## src/rtl/key_space_dispatcher.sv

```systemverilog
// key_space_dispatcher: sweeps [key_lo, key_hi] and hands one key per cycle
// to NUM_CH decrypt/check channels in round-robin order. Stops on the first
// reported match, drains the channels still holding keys, then raises done
// with the winning key or with found = 0 when the range is exhausted.
`timescale 1ns/1ps
module key_space_dispatcher #(
  parameter int KEY_W  = 24,
  parameter int NUM_CH = 4,
  localparam int CH_W  = (NUM_CH > 1) ? $clog2(NUM_CH) : 1
) (
  input  logic                    clk,
  input  logic                    reset,
  input  logic                    start,
  input  logic                    abort,
  input  logic [KEY_W-1:0]        key_lo,
  input  logic [KEY_W-1:0]        key_hi,
  input  logic [NUM_CH-1:0]       ch_ready,
  input  logic [NUM_CH-1:0]       ch_done,
  input  logic [NUM_CH-1:0]       ch_found,
  output logic [NUM_CH-1:0]       ch_gnt,
  output logic [NUM_CH*KEY_W-1:0] ch_key,
  output logic                    busy,
  output logic                    done,
  output logic                    found,
  output logic [KEY_W-1:0]        found_key,
  output logic [CH_W-1:0]         found_ch,
  output logic [KEY_W:0]          keys_issued,
  output logic [1:0]              state_dbg
);

  // Channel handshake: a channel is eligible when ch_ready[i] is high and it
  // holds no key. A grant is a one-cycle ch_gnt[i] pulse with ch_key slice i
  // valid in the same cycle; the channel then owns that key until it pulses
  // ch_done[i] (ch_found[i] qualified by ch_done[i]). Done pulses from a
  // channel that holds no key carry no meaning and are dropped.

  typedef enum logic [1:0] {IDLE = 2'd0, RUN = 2'd1, DRAIN = 2'd2, DONE = 2'd3} state_t;

  localparam logic [KEY_W:0] ONE = 1;

  state_t              state;
  logic [KEY_W:0]      next_key;
  logic [KEY_W-1:0]    key_hi_q;
  logic [NUM_CH-1:0]   outstanding;
  logic [CH_W-1:0]     rr_ptr;

  logic [NUM_CH-1:0]   eligible;
  logic [NUM_CH-1:0]   match_vec;
  logic [NUM_CH-1:0]   gnt_vec;
  logic                gnt_hit;
  logic [CH_W-1:0]     gnt_idx;
  logic [CH_W-1:0]     gnt_next_ptr;
  logic                match_hit;
  logic [CH_W-1:0]     match_idx;
  logic [KEY_W-1:0]    match_key;

  assign state_dbg = state;
  assign eligible  = ch_ready & ~outstanding;
  assign match_vec = ch_done & ch_found & outstanding;

  function automatic logic [CH_W-1:0] wrap_add(input logic [CH_W-1:0] base, input int off);
    int s;
    s = int'(base) + off;
    if (s >= NUM_CH) s = s - NUM_CH;
    return CH_W'(s);
  endfunction

  // Round-robin search from rr_ptr; descending scan so the nearest hit wins.
  always_comb begin
    gnt_hit = 1'b0;
    gnt_idx = '0;
    for (int k = NUM_CH - 1; k >= 0; k--) begin
      if (eligible[wrap_add(rr_ptr, k)]) begin
        gnt_hit = 1'b1;
        gnt_idx = wrap_add(rr_ptr, k);
      end
    end
  end

  // Lowest-index match wins when several channels report in the same cycle.
  always_comb begin
    match_hit = 1'b0;
    match_idx = '0;
    match_key = '0;
    for (int k = NUM_CH - 1; k >= 0; k--) begin
      if (match_vec[k]) begin
        match_hit = 1'b1;
        match_idx = CH_W'(k);
        match_key = ch_key[k*KEY_W +: KEY_W];
      end
    end
  end

  // A match in the same cycle suppresses the grant, so no key leaves after it.
  always_comb begin
    gnt_vec = '0;
    if (state == RUN && gnt_hit && !match_hit) gnt_vec[gnt_idx] = 1'b1;
    gnt_next_ptr = (gnt_idx == CH_W'(NUM_CH - 1)) ? '0 : gnt_idx + CH_W'(1);
  end

  // Sweep FSM with all outputs registered; abort outranks every state.
  always_ff @(posedge clk or posedge reset) begin
    if (reset) begin
      state       <= IDLE;
      ch_gnt      <= '0;
      ch_key      <= '0;
      busy        <= 1'b0;
      done        <= 1'b0;
      found       <= 1'b0;
      found_key   <= '0;
      found_ch    <= '0;
      keys_issued <= '0;
      rr_ptr      <= '0;
      outstanding <= '0;
      next_key    <= '0;
      key_hi_q    <= '0;
    end else if (abort) begin
      state       <= IDLE;
      ch_gnt      <= '0;
      busy        <= 1'b0;
      done        <= 1'b0;
      found       <= 1'b0;
      rr_ptr      <= '0;
      outstanding <= '0;
    end else begin
      ch_gnt <= gnt_vec;
      for (int i = 0; i < NUM_CH; i++) begin
        if (gnt_vec[i]) ch_key[i*KEY_W +: KEY_W] <= next_key[KEY_W-1:0];
      end
      case (state)
        IDLE, DONE: begin
          if (start) begin
            key_hi_q    <= key_hi;
            next_key    <= {1'b0, key_lo};
            outstanding <= '0;
            keys_issued <= '0;
            found       <= 1'b0;
            if (key_lo > key_hi) begin
              state <= DONE;
              busy  <= 1'b0;
              done  <= 1'b1;
            end else begin
              state <= RUN;
              busy  <= 1'b1;
              done  <= 1'b0;
            end
          end
        end
        RUN: begin
          outstanding <= (outstanding & ~ch_done) | gnt_vec;
          if (match_hit) begin
            found     <= 1'b1;
            found_key <= match_key;
            found_ch  <= match_idx;
            state     <= DRAIN;
          end else if (gnt_hit) begin
            next_key    <= next_key + ONE;
            keys_issued <= keys_issued + ONE;
            rr_ptr      <= gnt_next_ptr;
            // next_key is one bit wider than key_hi so the all-ones key ends cleanly.
            if (next_key >= {1'b0, key_hi_q}) state <= DRAIN;
          end
        end
        DRAIN: begin
          outstanding <= outstanding & ~ch_done;
          if (match_hit && !found) begin
            found     <= 1'b1;
            found_key <= match_key;
            found_ch  <= match_idx;
          end
          if (outstanding == '0) begin
            state <= DONE;
            busy  <= 1'b0;
            done  <= 1'b1;
          end
        end
        default: state <= IDLE;
      endcase
    end
  end

endmodule

```

## config.mk

```make
export PLATFORM = asap7
export DESIGN_NAME = key_space_dispatcher
export DESIGN_NICKNAME = d
export VERILOG_FILES = /design/src/rtl/key_space_dispatcher.sv
export SDC_FILE = /design/constraint.sdc
export NUM_CORES = 1
export LEC_CHECK = 0
export ABC_AREA = 1
export BUFFER_PORTS_ARGS = -buffer_cell BUFx2_ASAP7_75t_R
export CORE_MARGIN = 1
export CORE_UTILIZATION = 60
export CORNER = WC
export DETAILED_ROUTE_END_ITERATION = 8
export GPL_TIMING_DRIVEN = 0
export MAX_ROUTING_LAYER = M5
export PLACE_DENSITY = 0.91
export SLEW_MARGIN = 20
export SYNTH_ARGS = -nofsm -noshare
export SYNTH_HDL_FRONTEND = slang
export SYNTH_SLANG_ARGS = --single-unit
export TNS_END_PERCENT = 5
```

## constraint.sdc

```tcl
# times in ps, capacitances in fF
create_clock -name clk -period 1520 [get_ports clk]
set_clock_uncertainty 20 [all_clocks]
set_input_delay 76 -clock clk [delete_from_list [all_inputs] [get_ports clk]]
set_output_delay 76 -clock clk [all_outputs]
set_load 3 [all_outputs]
```

* After elaboration in Yosys (flattened, before gate mapping) *
Cells that the tools add are included.

word-level totals
  output and inout bits = 156
  word-level logic and storage cells = 168
  bits of input ports = 64
  flip-flop bits (word level) = 211

cells by class
  equal/unequal tests = 16
  reduce and logical (&&, ||, !) cells = 25
  bitwise operators = 8
  multiplexer cells = 81
  $add $sub $neg = 10
  order comparisons = 12

operators with widths
  operator                 count
  $mux W25                 6
  $mux W24                 6
  $pmux W25 S2             2
  $mux W2                  26
  $add A25 B1 Y25 const B  2
  $pmux W24 S2             1
  $ge A25 B24 Y1           1
  $mux W1                  25
  $gt A24 B24 Y1           1
  $and A4 B4 Y4            4
  $mux W4                  4
  $lt A2 B3 Y1 const B     5
  $ne A2 B2 Y1 const B     6
  $ne A3 B3 Y1 const B     4
  $pmux W4 S3              1
  $reduce_and A3 Y1        4
  $ge A3 B3 Y1 const B     3
  $bmux W1 S2              4
  $not A4 Y4               2
  $reduce_and A2 Y1        4
  $reduce_and A4 Y1        2
  $reduce_bool A2 Y1       4
  $sub A2 B1 Y2 const B    4
  $add A2 B2 Y3 const B    2
  22 further kinds         29

* Longest topological paths before layout *
Gate-level depths: netlist of run 1.

  depth in word-level cells = 17
  mapped depth = 15
  mapped depth without buffers = 12

* Worst setup path before layout of run 1 *
No wires, ideal clock.

  kind = register to register
  from = register rr_ptr[0]
  to = register ch_key[81]
  setup time = 36.7 ps
  arrival = 517.1 ps
  buffers on the path = 2
  cell stages (with the launch flop) = 13
  slack = 946.2 ps
  period minus slack after synthesis = 573.8 ps
  path through = DFFASRHQNx1 BUFx12f AND3x4 NOR2x2 NAND2x1 OAI21x1 NOR2x2 INVx2 AOI21x1 NAND2x2 BUFx12f NAND2x2 NAND2x2

on the way
  longest elaborated chain between the ends = 15
  elaborated cells on any way between the ends = 40
  classes of those cells = add/sub: 7; order compare: 6; mux: 23; reduce/logical: 4

ends and longest elaborated chain
  element                                                             RTL line  text
  from (decl)                                                         45        logic [CH_W-1:0] rr_ptr;
  from (signal assigned)                                              159       rr_ptr <= gnt_next_ptr;
  $add A2 B2 Y3                                                       63        s = int'(base) + off;
  $ge A3 B3 Y1 or $sub A2 B1 Y2 (tied branches)                       64        if (s >= NUM_CH) s = s - NUM_CH;
  $mux W2                                                             64
  $bmux W1 S2                                                         73        if (eligible[wrap_add(rr_ptr, k)]) begin
  $mux W1 (not written as such)                                       73
  $mux W2 (4 in a row)                                                73
  $lt A2 B3 Y1 (not written as such) or $ge A2 B1 Y1 (tied branches)  97        if (state == RUN && gnt_hit && !match_hit) gnt_vec[gnt_idx] = 1'b1;
  $logic_and A1 B1 Y1 (not written as such)                           97
  $mux W1 (not written as such)                                       97
  $demux W1 S2                                                        97
  $mux W4 (*)                                                         97
  $reduce_and A2 Y1 (no line) (*)                                     -
  to (signal, indexed assignment)                                     128       if (gnt_vec[i]) ch_key[i*KEY_W +: KEY_W] <= next_key[KEY_W-1:0];
  to (decl)                                                           21        output logic [NUM_CH*KEY_W-1:0] ch_key,

Mark *: on every way between the ends. The rest lies on a longest branch, timed or not. The select of a mux whose other input is x is not followed.
A chain may end at the register's enable or synchronous reset.

* Final worst setup path of run 1 *
  from = register outstanding[1]
  to = register ch_key[79]

on the way
  longest elaborated chain between the ends = 14
  elaborated cells on any way between the ends = 31
  classes of those cells = order compare: 2; mux: 21; bitwise: 3; reduce/logical: 5

ends and longest elaborated chain
  element                                                             RTL line  text
  from (decl)                                                         44        logic [NUM_CH-1:0] outstanding;
  from (signal assigned)                                              150       outstanding <= (outstanding & ~ch_done) | gnt_vec;
  from (signal assigned)                                              165       outstanding <= outstanding & ~ch_done;
  $not A4 Y4                                                          58        assign eligible = ch_ready & ~outstanding;
  $and A4 B4 Y4                                                       58
  $bmux W1 S2                                                         73
  $mux W1 (not written as such)                                       73
  $mux W2 (4 in a row)                                                73
  $lt A2 B3 Y1 (not written as such) or $ge A2 B1 Y1 (tied branches)  97
  $logic_and A1 B1 Y1 (not written as such)                           97
  $mux W1 (not written as such)                                       97
  $demux W1 S2                                                        97
  $mux W4 (*)                                                         97
  $reduce_and A2 Y1 (no line) (*)                                     -

Marks and branches as above.

==> reports/results.tsv, run 1 <==
stage	metric	value	unit
outcome	outcome	finished, final reports clean	
cts	root buf cell	BUFx4	
sta	RSZ-0062 raised after global routing	false	
cts	total clock sinks	211	
setup_path	Arr. time, crit path	737	ps
yosys	synth top area cells	DFFASRHQNx1 37%, NAND2x1 9.4%, NAND3x1 7.4%, OAI21x1 5.7%, NAND2x2 5.5%	
sta	Tmin final	646.3	ps
sta	PnR worst setup slack	873.7	ps
yosys	ys flop type	DFFASRHQNx1	
yosys	Synth area leader	DFFASRHQNx1	
setup_path	CP required	1610	ps
yosys	top post-synthesis cells by count	258 x INVx1, 233 x NAND2x1, 211 x DFFASRHQNx1, 123 x NOR2x1, 106 x OAI21x1	
detailed_routing	via count	16380	
cts	Post-CTS Setup Bufs	0	
detailed_routing	antenna viol nets, final	0	
detailed_routing	DR WL/cell	2.174	um
detailed_routing	post-DR vias/cell	6.967	
yosys	Seq cells post-synth	211	
sta	post-route setup TNS	0	ps
yosys	most common cell in the netlist	INVx1	
detailed_routing	DRC Markers	0	
detailed_routing	WL final	5110	um
placed_design	placer's final routability congestion estimate	0.6560	
pwr	worst ir drop on vdd	1.029	mV
placed_design	DP Worst Slack	889.4	ps
pwr	switching share of power	47.31	%
yosys	post-synth top area share	37.07	%
pwr	leakage	2661	nW
cts	maximum root-to-sink buffer count	3	
setup_path	crit path capture type	flop	
yosys	syn avg cell area	0.1356	um2
finish	Nets	2258	
yosys	register area share after synthesis	37.07	%
yosys	Yosys warnings	1	
job	Max-Cap Viols	0	
floorplan	Die X	20.96	um
pwr	switching power	0.0003744	W
sta	Slew Viols, Final	0	
yosys	Post-Syn Area	215.8	um2
cts	H-tree level count	1	
floorplan	# IOs	220	
floorplan	Die Span Y	20.96	um
global_routing	GRT Resource Usage Total	18.28	%
pwr	clock share of power	14.0	%
setup_path	crit path kind	flop to flop	
pwr	combinational fraction of design power	59.5	%
cts	CTS tree	done	
yosys	post-synthesis async set-or-reset flop share	100.0	%
floorplan	Initial Utilization	61.29	%
sta	Max Freq	1547	MHz
yosys	Unique masters post-synth	40	
pwr	Flop pwr share	26.5	%
pwr	pwr dens	2998	mW/mm2
finish	layout cell share with drive strength beyond 1	33.03	%
global_routing	largest net degree at the start of global routing	35	
detailed_routing	Detailed Routing Iterations Pass 1	6	
pwr	P_int	0.0004143	W
sta	Worst slew margin	36.40	%
min_path	Hold Crit Class	primary input to flop	
global_routing	total global routing overflow	0	
detailed_routing	Initial DRC Count	266	
setup_path	startpoint class of the critical path	flop	
finish	area delta synth->final	22.34	%
sta	Worst-Margin Slew	203.5	ps
cts	TritonCTS Buffers	27	
placed_design	detailed placement HPWL	3909	um
sta	final hold viol count	0	
sta	final setup violation count	0	
floorplan	area of the die	439.5	um2
global_routing	first-pass GRT wire length	7928	um
finish	number of diodes	0	
cts	clk slew on worst S/H paths	23	ps
sta	crit share post-route	42.52	%
global_routing	vias in the first global route	15410	
floorplan	Placement Rows	69	
yosys	Syn Inst Count	1592	
cts	Skew-Pair Late Insertion Delay	149	ps
setup_path	CP Max Fanout	10	
placed_design	port bufs	218	
finish	Fillers	1461	
floorplan	Core Region	352.1	um2
## worst paths after layout
path / start / end / slack (ps) / cells after the start
max: outstanding[1] / ch_key[79] / 874 / 11
min: start / found / 9 / 5
max reg2reg: outstanding[1] / ch_key[79] / 874 / 11
min reg2reg: found_ch[1] / found_ch[1] / 73 / 1
max in group asynchronous: reset / found_key[13] / 1279 / 9
min in group asynchronous: reset / keys_issued[11] / 18 / 6
## cells in the final DEF (no fill, tap or decap), types with 4 or more instances in the layout
cell type and count:
AO22x1 53, OAI21x1 106, AND4x1 4, AOI22x1 9, DFFASRHQNx1 211, AOI21x1 55, INVx1 257, NAND2x2 81
INVx2 7, NOR2x1 123, BUFx8 29, MAJx2 5, OR2x2 5, BUFx6f 6, OR3x1 11, XOR2x2 11
AO21x1 61, NAND3x1 100, NOR2x2 7, AND2x2 18, OA21x2 71, BUFx2 416, AND3x1 32, BUFx12f 9
XNOR2x2 28, TIEHIx1 211, NOR3x1 6, BUFx3 16, BUFx16f 6, NAND2x1 233
## cell type report
cell class	instances	area, um2	share of cell area [%]
inverter	267	11.90	4.507
buffer	79	8.034	3.043
multi-input combinational	1034	115.9	43.89
clock inverter	1	0.07290	0.02761
tie	211	9.229	3.496
timing repair buffer	363	28.14	10.66
tap	138	4.024	1.524
sequential	211	79.99	30.30
clock buffer	47	6.736	2.552
## per-layer routing
layer / vias to the layer above / track usage (%) / wire length [um]
M1: 6046 / - / -
M7: - / - / 0
M6: 0 / - / 0
M2: 8841 / 30.38 / 1533
M4: 181 / 2.824 / 697
M3: 1311 / 31.64 / 2690
M5: 0 / 2.989 / 188
## power groups by stage
stage	registers (W)	logic (W)	clock network [W]
floorplan	0.000208	0.000371	0
global placement	0.000212	0.000445	0
detailed placement	0.000211	0.000454	0
CTS	0.000209	0.000468	0.000110
global route	0.000212	0.000491	0.000115
finish	0.000210	0.000471	0.000110
## metrics by stage
| stage | utilization, % | instance area [um2] | hold WS [ps] | instances | total power [W] |
|---|---|---|---|---|---|
| finish | 74.98 | 264.0 | 9.169 | 2351 | 0.0007914 |
| CTS | 74.83 | 263.5 | 0.09254 | 2344 | 0.0007875 |
| global route | 74.98 | 264.0 | 0.4320 | 2351 | 0.0008185 |
| floorplan | - | 225.0 | 63.40 | 1802 | 0.0005784 |
| global placement | 69.55 | 244.9 | 68.06 | 2158 | 0.0006567 |
| detailed placement | 70.19 | 247.1 | 71.98 | 2165 | 0.0006658 |
## sequential cells by signal, indices dropped and copies added, names as in the netlist
register and flops:
next_key 25, rr_ptr 2, state_dbg 2, found_key 24, keys_issued 25, done 1
ch_key 96, found_ch 2, ch_gnt 4, found 1, busy 1, key_hi_q 24
outstanding 4
## kinds of logic (layout without fill, tap and decap cells)
family | Yosys count | after routing | share of synthesized area [%]
compound gates | 364 | 364 | 19.00
xor+xnor | 40 | 40 | 2.980
fa+ha+maj | 5 | 5 | 0.3040
buf+inv | 346 | 757 | 9.216
flops | 211 | 211 | 37.07
other cells | 1 | 211 | 0.02027
simple gates | 625 | 625 | 31.42
## worst max-delay path: stages, from the launching register on
cell         delay [ps]
DFFASRHQNx1         118
NOR2x2               54
INVx2                44
NAND2x1              29
NOR2x1               34
OAI21x1              34
NOR2x2               25
INVx2                24
AOI21x1              60
BUFx2                94
NAND3x1              35
NAND2x2              25
## timing repair
item | CTS | global route
gates resized for setup | 0 | 0
setup endpoints to repair | 0 | 0
endpoints found under the hold margin | 102 | 7
hold buffers | 131 | 7
(Power assumes the default switching activity.)
==> inputs of run 2 (changes only) <==
--- a/config.mk
+++ b/config.mk
@@ -5,15 +5,15 @@
 export SDC_FILE = /design/constraint.sdc
 export NUM_CORES = 1
 export LEC_CHECK = 0
-export ABC_AREA = 1
+export ABC_AREA = 0
 export BUFFER_PORTS_ARGS = -buffer_cell BUFx2_ASAP7_75t_R
 export CORE_MARGIN = 1
-export CORE_UTILIZATION = 60
+export CORE_UTILIZATION = 52
 export CORNER = WC
 export DETAILED_ROUTE_END_ITERATION = 8
 export GPL_TIMING_DRIVEN = 0
 export MAX_ROUTING_LAYER = M5
-export PLACE_DENSITY = 0.91
+export PLACE_DENSITY = 0.85
 export SLEW_MARGIN = 20
 export SYNTH_ARGS = -nofsm -noshare
 export SYNTH_HDL_FRONTEND = slang
==> constraint.sdc (replaced) <==
# times in ps, capacitances in fF
create_clock -name clk -period 541 [get_ports clk]
set_clock_uncertainty 20 [all_clocks]
set_input_delay 27.05 -clock clk [delete_from_list [all_inputs] [get_ports clk]]
set_output_delay 27.05 -clock clk [all_outputs]
set_load 3 [all_outputs]
==> run 2 against run 1 <==
  * Sequential power rose to 3.3 times the previous value
  * The run now ends with setup timing unresolved
  * Critical path depth decreased by 2
  * Synthesized cell count fell by 20%
  * Cell count decreased by 10%
  * Die area fell by 4.6%
  * Utilization shrank 5.9 points
==> reports/results.tsv, run 2 <==
stage	metric	value	unit	change
outcome	outcome	finished with violations		
outcome	failing checks	setup timing		
placed_design	port bufs	218		unchanged
setup_path	CP required	628	ps	-983 ps
detailed_routing	via count	15030		-8.2%
global_routing	first-pass GRT wire length	7174	um	-9.5%
floorplan	Initial Utilization	52.49	%	-8.8 points
sta	crit share post-route	115.7	%	+73 points
setup_path	CP Max Fanout	5		-5
detailed_routing	Initial DRC Count	283		+6.4%
finish	area delta synth->final	31.53	%	
sta	Worst slew margin	53.58	%	+17 points
cts	clk slew on worst S/H paths	23	ps	about the same
sta	PnR worst setup slack	-84.82	ps	-958.6 ps
pwr	Power, Total	0.001970	W	+150%
global_routing	total global routing overflow	0		unchanged
yosys	Yosys warnings	1		unchanged
yosys	Syn Inst Count	1274		-20%
detailed_routing	Detailed Routing Iterations Pass 1	4		-2
finish	max reg flops	96		unchanged
yosys	post-synth top area share	45.07	%	+8.0 points
floorplan	area of the die	419.1	um2	-4.6%
yosys	Seq cells post-synth	211		unchanged
detailed_routing	DRC Markers	0		unchanged
pwr	worst ir drop on vdd	2.539	mV	+150%
placed_design	placer's final routability congestion estimate	0.6885		+5.0%
floorplan	Core Region	338.1	um2	-4.0%
finish	most common cell after layout, fill and taps aside	BUFx2		
pwr	pwr dens	8440	mW/mm2	+180%
finish	highest-count cells in the layout ignoring fill and taps	504 x BUFx2, 226 x INVx1, 211 x DFFASRHQNx1, 211 x TIEHIx1, 137 x OA21x2		
yosys	synth top area cells	DFFASRHQNx1 45%, OA21x2 7.9%, INVx1 5.8%, NAND2x1 4.5%, AO21x1 3.2%		
finish	Largest Register	ch_key		
yosys	most common cell in the netlist	INVx1		
finish	biggest registers after layout	ch_key x96, keys_issued x25, next_key x25		
setup_path	crit path capture type	flop		
setup_path	startpoint class of the critical path	flop		
yosys	ys flop type	DFFASRHQNx1		
detailed_routing	antenna viol nets, final	0		unchanged
finish	number of diodes	0		unchanged
cts	root buf cell	BUFx4		
yosys	Post-Syn Area	177.5	um2	-18%
yosys	top post-synthesis cells by count	234 x INVx1, 211 x DFFASRHQNx1, 137 x OA21x2, 91 x NAND2x1, 74 x BUFx2		
finish	Final Util	69.04	%	-5.9 points
yosys	syn avg cell area	0.1393	um2	+2.8%
finish	Nets	2031		-10%
sta	Slew Viols, Final	0		unchanged
sta	Tmin final	625.8	ps	-20.43 ps
sta	RSZ-0062 raised after global routing	true		
floorplan	# IOs	220		unchanged
setup_path	crit path kind	flop to flop		
cts	maximum root-to-sink buffer count	3		unchanged
cts	H-tree level count	1		unchanged
global_routing	largest net degree at the start of global routing	79		+130%
sta	final hold viol count	0		unchanged
job	Max-Cap Viols	0		unchanged
yosys	register area share after synthesis	45.07	%	+8.0 points
setup_path	Arr. time, crit path	713	ps	-24 ps
cts	TritonCTS Buffers	26		-3.7%
sta	Max Freq	1598	MHz	+3.3%
detailed_routing	DR WL/cell	2.236	um	+2.9%
yosys	post-synthesis async set-or-reset flop share	100.0	%	unchanged
cts	total clock sinks	211		unchanged
global_routing	GRT Resource Usage Total	17.50	%	-0.79 points
sta	final setup violation count	129		+129
finish	layout cell share with drive strength beyond 1	45.13	%	+12 points
floorplan	Die X	20.47	um	-2.3%
cts	Skew-Pair Late Insertion Delay	145	ps	-4 ps
detailed_routing	post-DR vias/cell	7.099		+1.9%
global_routing	vias in the first global route	13750		-11%
sta	Worst-Margin Slew	148.5	ps	-54.99 ps
floorplan	Die Span Y	20.47	um	-2.3%
floorplan	Placement Rows	68		-1.4%
pwr	leakage	2476	nW	-6.9%
placed_design	detailed placement HPWL	3528	um	-9.7%
yosys	Synth area leader	DFFASRHQNx1		
detailed_routing	WL final	4734	um	-7.4%
yosys	Unique masters post-synth	42		+5.0%
min_path	Hold Crit Class	primary input to flop		
cts	CTS tree	done		
## run 2: cell types whose count changed after synthesis, moves of 30 or more
cell     change
NAND2x1    -142
NOR2x1     -106
NAND3x1     -97
NAND2x2     -81
OAI21x1     -81
OA21x2      +66
OA211x2     +47
OR2x2       +44
OR3x1       +40
AO22x1      -30
OAI22x1     +30
## run 2: cell families after synthesis
group,count (synthesis),synth area share [%]
AND/OR/NAND/NOR,286,14.58
AO/OA/AOI/OAI,429,28.30
adder cells (fa/ha/maj),4,0.2958
other,1,0.02465
buffers and inverters,314,9.087
flip-flops,211,45.07
XOR/XNOR,29,2.629
## run 2: layout make-up
class / count / area [um2]
Tap cell: 136 / 3.966
Tie cell: 211 / 9.229
Multi-Input combinational cell: 748 / 81.81
Fill cell: 1572 / 104.7
Clock buffer: 42 / 6.765
Buffer: 74 / 6.415
Inverter: 235 / 10.57
Sequential cell: 211 / 79.99
Timing Repair Buffer: 460 / 34.66
## run 2: final timing paths
path                                   end            from  depth (start not counted)  slack, ps
min                           key_hi_q[17]      key_hi[17]                          6          6
min reg2reg                  found_key[17]   found_key[17]                          1         64
max reg2reg                keys_issued[19]  keys_issued[3]                          9        -85
min in group asynchronous     next_key[11]           reset                          7         17
max                        keys_issued[19]  keys_issued[3]                          9        -85
max in group asynchronous      next_key[1]           reset                          7        401
## run 2: power by group
part / total [W] / internal [W] / leakage (nW) / switching [W]
Clock: 0.000310 / 0.000186 / 127 / 0.000123
Combinational: 0.000971 / 0.000439 / 1840 / 0.000529
Sequential: 0.000690 / 0.000568 / 506 / 0.000121
## run 2: critical path, stage by stage, from the launching register on
cell and delay (ps):
DFFASRHQNx1 93, OR4x1 69, OR4x1 63, OR3x1 54, AO211x2 42, OR5x1 73
BUFx3 38, OR3x1 57, XNOR2x2 49, AND2x2 29
## run 2: layer usage
layer / wire length [um] / vias up / track usage (%)
M2: 1424 / 8039 / 30.15
M4: 728 / 171 / 3.002
M7: 0 / - / -
M3: 2389 / 1361 / 28.90
M1: - / 5458 / -
M6: 0 / 0 / -
M5: 192 / 0 / 3.364
## run 2: repair_timing
action	CTS	global route
hold buffers	192	6
endpoints found under the setup margin	177	174
gates cloned	0	0
endpoints found under the hold margin	277	6
setup buffers	33	9
pin swaps	23	12
## run 2: through the flow
step / setup TNS (ps) / cells / worst slack [ps] / hold WS, ps / area (um2)
4_1_cts: -1590 / 2105 / -90.45 / 0.7497 / 232.4
6_report: -2731 / 2117 / -84.82 / 5.571 / 233.4
2_1_floorplan: -4326 / 1484 / -120.7 / 16.28 / 186.7
3_5_place_dp: -13444 / 1840 / -155.8 / 46.31 / 207.6
5_1_grt: -4422 / 2117 / -90.54 / 0.4779 / 233.4
3_3_place_gp: -12541 / 1838 / -151.7 / 50.35 / 206.6
==> inputs of run 3 (changes only) <==
--- a/config.mk
+++ b/config.mk
@@ -7,6 +7,7 @@
 export LEC_CHECK = 0
 export ABC_AREA = 0
 export BUFFER_PORTS_ARGS = -buffer_cell BUFx2_ASAP7_75t_R
+export CORE_ASPECT_RATIO = 0.6
 export CORE_MARGIN = 1
 export CORE_UTILIZATION = 52
 export CORNER = WC
==> run 3 against run 2 <==
  * The run ends with hold timing, setup timing unresolved
  * Maximum frequency shrank 2.8%
  * Total power shrank 1.8%
  * Non-clock buffer count shrank 74
  * Combinational power is essentially flat
  * Sequential power is essentially flat
  * Setup slack lost 18 ps
==> reports/results.tsv, run 3 (synthesis gave the netlist of run 2 again) <==
stage	metric	value	unit	change
global_routing	total global routing overflow	0		unchanged
setup_path	startpoint class of the critical path	flop		
pwr	combinational fraction of design power	50.3	%	+1.0 points
finish	fin cells	1989		-6.0%
cts	CTS tree	done		
detailed_routing	antenna viol nets, final	0		unchanged
min_path	Hold Crit Class	primary input to flop		
finish	most common cell after layout, fill and taps aside	BUFx2		
pwr	Power, Total	0.001934	W	-1.8%
sta	crit share post-route	119.0	%	+3.3 points
sta	Worst slew margin	46.89	%	-6.7 points
detailed_routing	M3 wire length	2285	um	-4.4%
outcome	outcome	finished with violations		
setup_path	CP peak stage delay	102	ps	+9 ps
pwr	leakage	2413	nW	-2.5%
sta	Tmin final	643.8	ps	+17.97 ps
sta	Worst-Margin Slew	169.9	ps	+21.39 ps
setup_path	FF-to-FF setup slack	-103	ps	-18 ps
floorplan	Die Span Y	16.31	um	-20%
detailed_routing	Initial DRC Count	497		+76%
global_routing	vias in the first global route	13580		-1.2%
floorplan	Initial Utilization	53.07	%	+0.59 points
setup_path	slowest CP cell	DFFASRHQNx1		
job	Max-Cap Viols	0		unchanged
pwr	clock share of power	14.0	%	-1.7 points
detailed_routing	DR WL/cell	2.565	um	+15%
sta	PnR worst setup slack	-102.8	ps	-17.97 ps
sta	final hold viol count	1		+1
cts	TritonCTS Buffers	13		-50%
setup_path	crit path kind	flop to flop		
sta	RSZ-0062 raised after global routing	true		
finish	highest-count cells in the layout ignoring fill and taps	411 x BUFx2, 225 x INVx1, 211 x DFFASRHQNx1, 211 x TIEHIx1, 137 x OA21x2		
floorplan	Die X	25.85	um	+26%
finish	max reg flops	96		unchanged
pwr	Flop pwr share	35.7	%	+0.7 points
global_routing	first-pass GRT wire length	7602	um	+6.0%
setup_path	worst-path cell chain	OR4x1, OR4x1, OR3x1, AO211x2, OR5x1, OR5x1, XNOR2x1, AND2x2		
cts	Skew-Pair Late Insertion Delay	115	ps	-30 ps
detailed_routing	post-DR vias/cell	7.688		+8.3%
floorplan	# IOs	220		unchanged
global_routing	GRT Resource Usage Total	18.53	%	+1.0 points
finish	FF+latch area	79.99	um2	unchanged
cts	maximum root-to-sink buffer count	3		unchanged
setup_path	Buf/Inv on CP	0		-1
placed_design	port bufs	218		unchanged
cts	H-tree level count	1		unchanged
detailed_routing	DRC Markers	0		unchanged
sta	Slew Viols, Final	0		unchanged
cts	root buf cell	BUFx8		
pwr	switching power	0.0007829	W	+1.2%
detailed_routing	via count	15290		+1.7%
pwr	P_int	0.001149	W	-3.8%
global_routing	largest net degree at the start of global routing	77		-2.5%
finish	number of diodes	0		unchanged
finish	biggest registers after layout	ch_key x96, keys_issued x25, next_key x25		
detailed_routing	WL M4	939	um	+29%
floorplan	area of the die	421.6	um2	+0.58%
setup_path	Arr. time, crit path	703	ps	-10 ps
outcome	failing checks	hold timing, setup timing		
cts	clk slew on worst S/H paths	24	ps	about the same
placed_design	placed instance count	1808		-1.7%
cts	total clock sinks	211		unchanged
setup_path	CP Max Fanout	4		-1
finish	multi-input logic area	82.09	um2	+0.34%
finish	Largest Register	ch_key		
detailed_routing	DRT M2 WL	1710	um	+20%
detailed_routing	WL final	5102	um	+7.8%
setup_path	CP required	600	ps	-28 ps
pwr	worst ir drop on vdd	2.991	mV	+18%
placed_design	placer's final routability congestion estimate	0.6777		-1.6%
sta	Worst Hold Slack	-0.6769	ps	-6.248 ps
finish	area delta synth->final	27.59	%	
pwr	pwr dens	8541	mW/mm2	+1.2%
sta	final setup violation count	119		-7.8%
detailed_routing	Detailed Routing Iterations Pass 1	4		unchanged
sta	Max Freq	1553	MHz	-2.8%
placed_design	detailed placement HPWL	3879	um	+9.9%
finish	layout cell share with drive strength beyond 1	42.71	%	-2.4 points
pwr	switching share of power	40.48	%	+1.2 points
setup_path	cell family with most CP delay	simple AND/OR/NAND/NOR gates		
finish	Nets	1944		-4.3%
floorplan	Core Region	334.3	um2	-1.1%
setup_path	crit path capture type	flop		
floorplan	Placement Rows	52		-24%
finish	Fillers	1633		+3.9%
run 3: cell types whose count changed in the layout (fill, tap and decap cells not counted), moves of 8 or more:
cell and delta:
BUFx16f +10, BUFx8 -22, BUFx2 -93, BUFx3 +8
run 3: power by group through the flow:
| stage | Sequential [W] | Clock (W) | Combinational, W |
|---|---|---|---|
| global placement | 0.000698 | 0 | 0.000899 |
| detailed placement | 0.000700 | 0 | 0.000911 |
| floorplan | 0.000680 | 0 | 0.000677 |
| global route | 0.000698 | 0.000281 | 0.00101 |
| finish | 0.000691 | 0.000270 | 0.000973 |
| CTS | 0.000691 | 0.000271 | 0.000955 |
run 3: area by class of cell:
| type | instances | area share, % |
|---|---|---|
| Buffer | 74 | 3.143 |
| Clock buffer | 19 | 2.138 |
| Clock inverter | 1 | 0.03864 |
| Inverter | 235 | 4.682 |
| Multi-Input combinational cell | 748 | 36.25 |
| Sequential cell | 211 | 35.33 |
| Tap cell | 104 | 1.339 |
| Tie cell | 211 | 4.076 |
| Timing Repair Buffer | 386 | 13.00 |
run 3: path summary, 6_finish.rpt:
check | from | to | depth (start not counted)
max | keys_issued[1] | keys_issued[24] | 8
min | key_lo[13] | next_key[13] | 5
max reg2reg | keys_issued[1] | keys_issued[24] | 8
min reg2reg | found_key[23] | found_key[23] | 1
max in group asynchronous | reset | ch_key[16] | 6
min in group asynchronous | reset | key_hi_q[18] | 6
run 3: worst reg2reg max path: stages (launching register included):
cell         delay (ps)
DFFASRHQNx1         102
OR4x1                71
OR4x1                74
OR3x1                58
AO211x2              42
OR5x1                92
OR5x1                92
XNOR2x1              24
AND2x2               33
run 3: what timing repair did:
| item | in CTS | in global routing |
|---|---|---|
| setup endpoints to repair | 190 | 180 |
| hold buffers | 126 | 0 |
| endpoints found under the hold margin | 125 | 0 |
| setup buffers | 28 | 9 |
| pin swaps | 24 | 23 |
| cloned | 3 | 0 |
run 3: stage by stage:
| stage | utilization, % | worst slack (ps) | hold WS, ps | cell area [um2] | setup TNS (ps) |
|---|---|---|---|---|---|
| 6_report | 67.72 | -102.8 | -0.6769 | 226.4 | -4179 |
| 3_5_place_dp | 61.80 | -175.9 | 50.01 | 206.6 | -16609 |
| 5_1_grt | 67.72 | -111.3 | 0.8272 | 226.4 | -5497 |
| 3_3_place_gp | 61.51 | -174.3 | 49.74 | 205.7 | -15591 |
| 2_1_floorplan | - | -120.7 | 16.28 | 186.7 | -4326 |
| 4_1_cts | 67.33 | -102.7 | 0.5500 | 225.1 | -3567 |
run 3: metal layers:
layer / part of all wire (%) / GRT usage (%) / up-vias
M4: 18 / 4.135 / 194
M6: 0 / - / 0
M1: - / - / 5274
M5: 3.2 / 2.357 / 0
M7: 0 / - / -
M3: 45 / 26.70 / 1664
M2: 34 / 36.71 / 8159
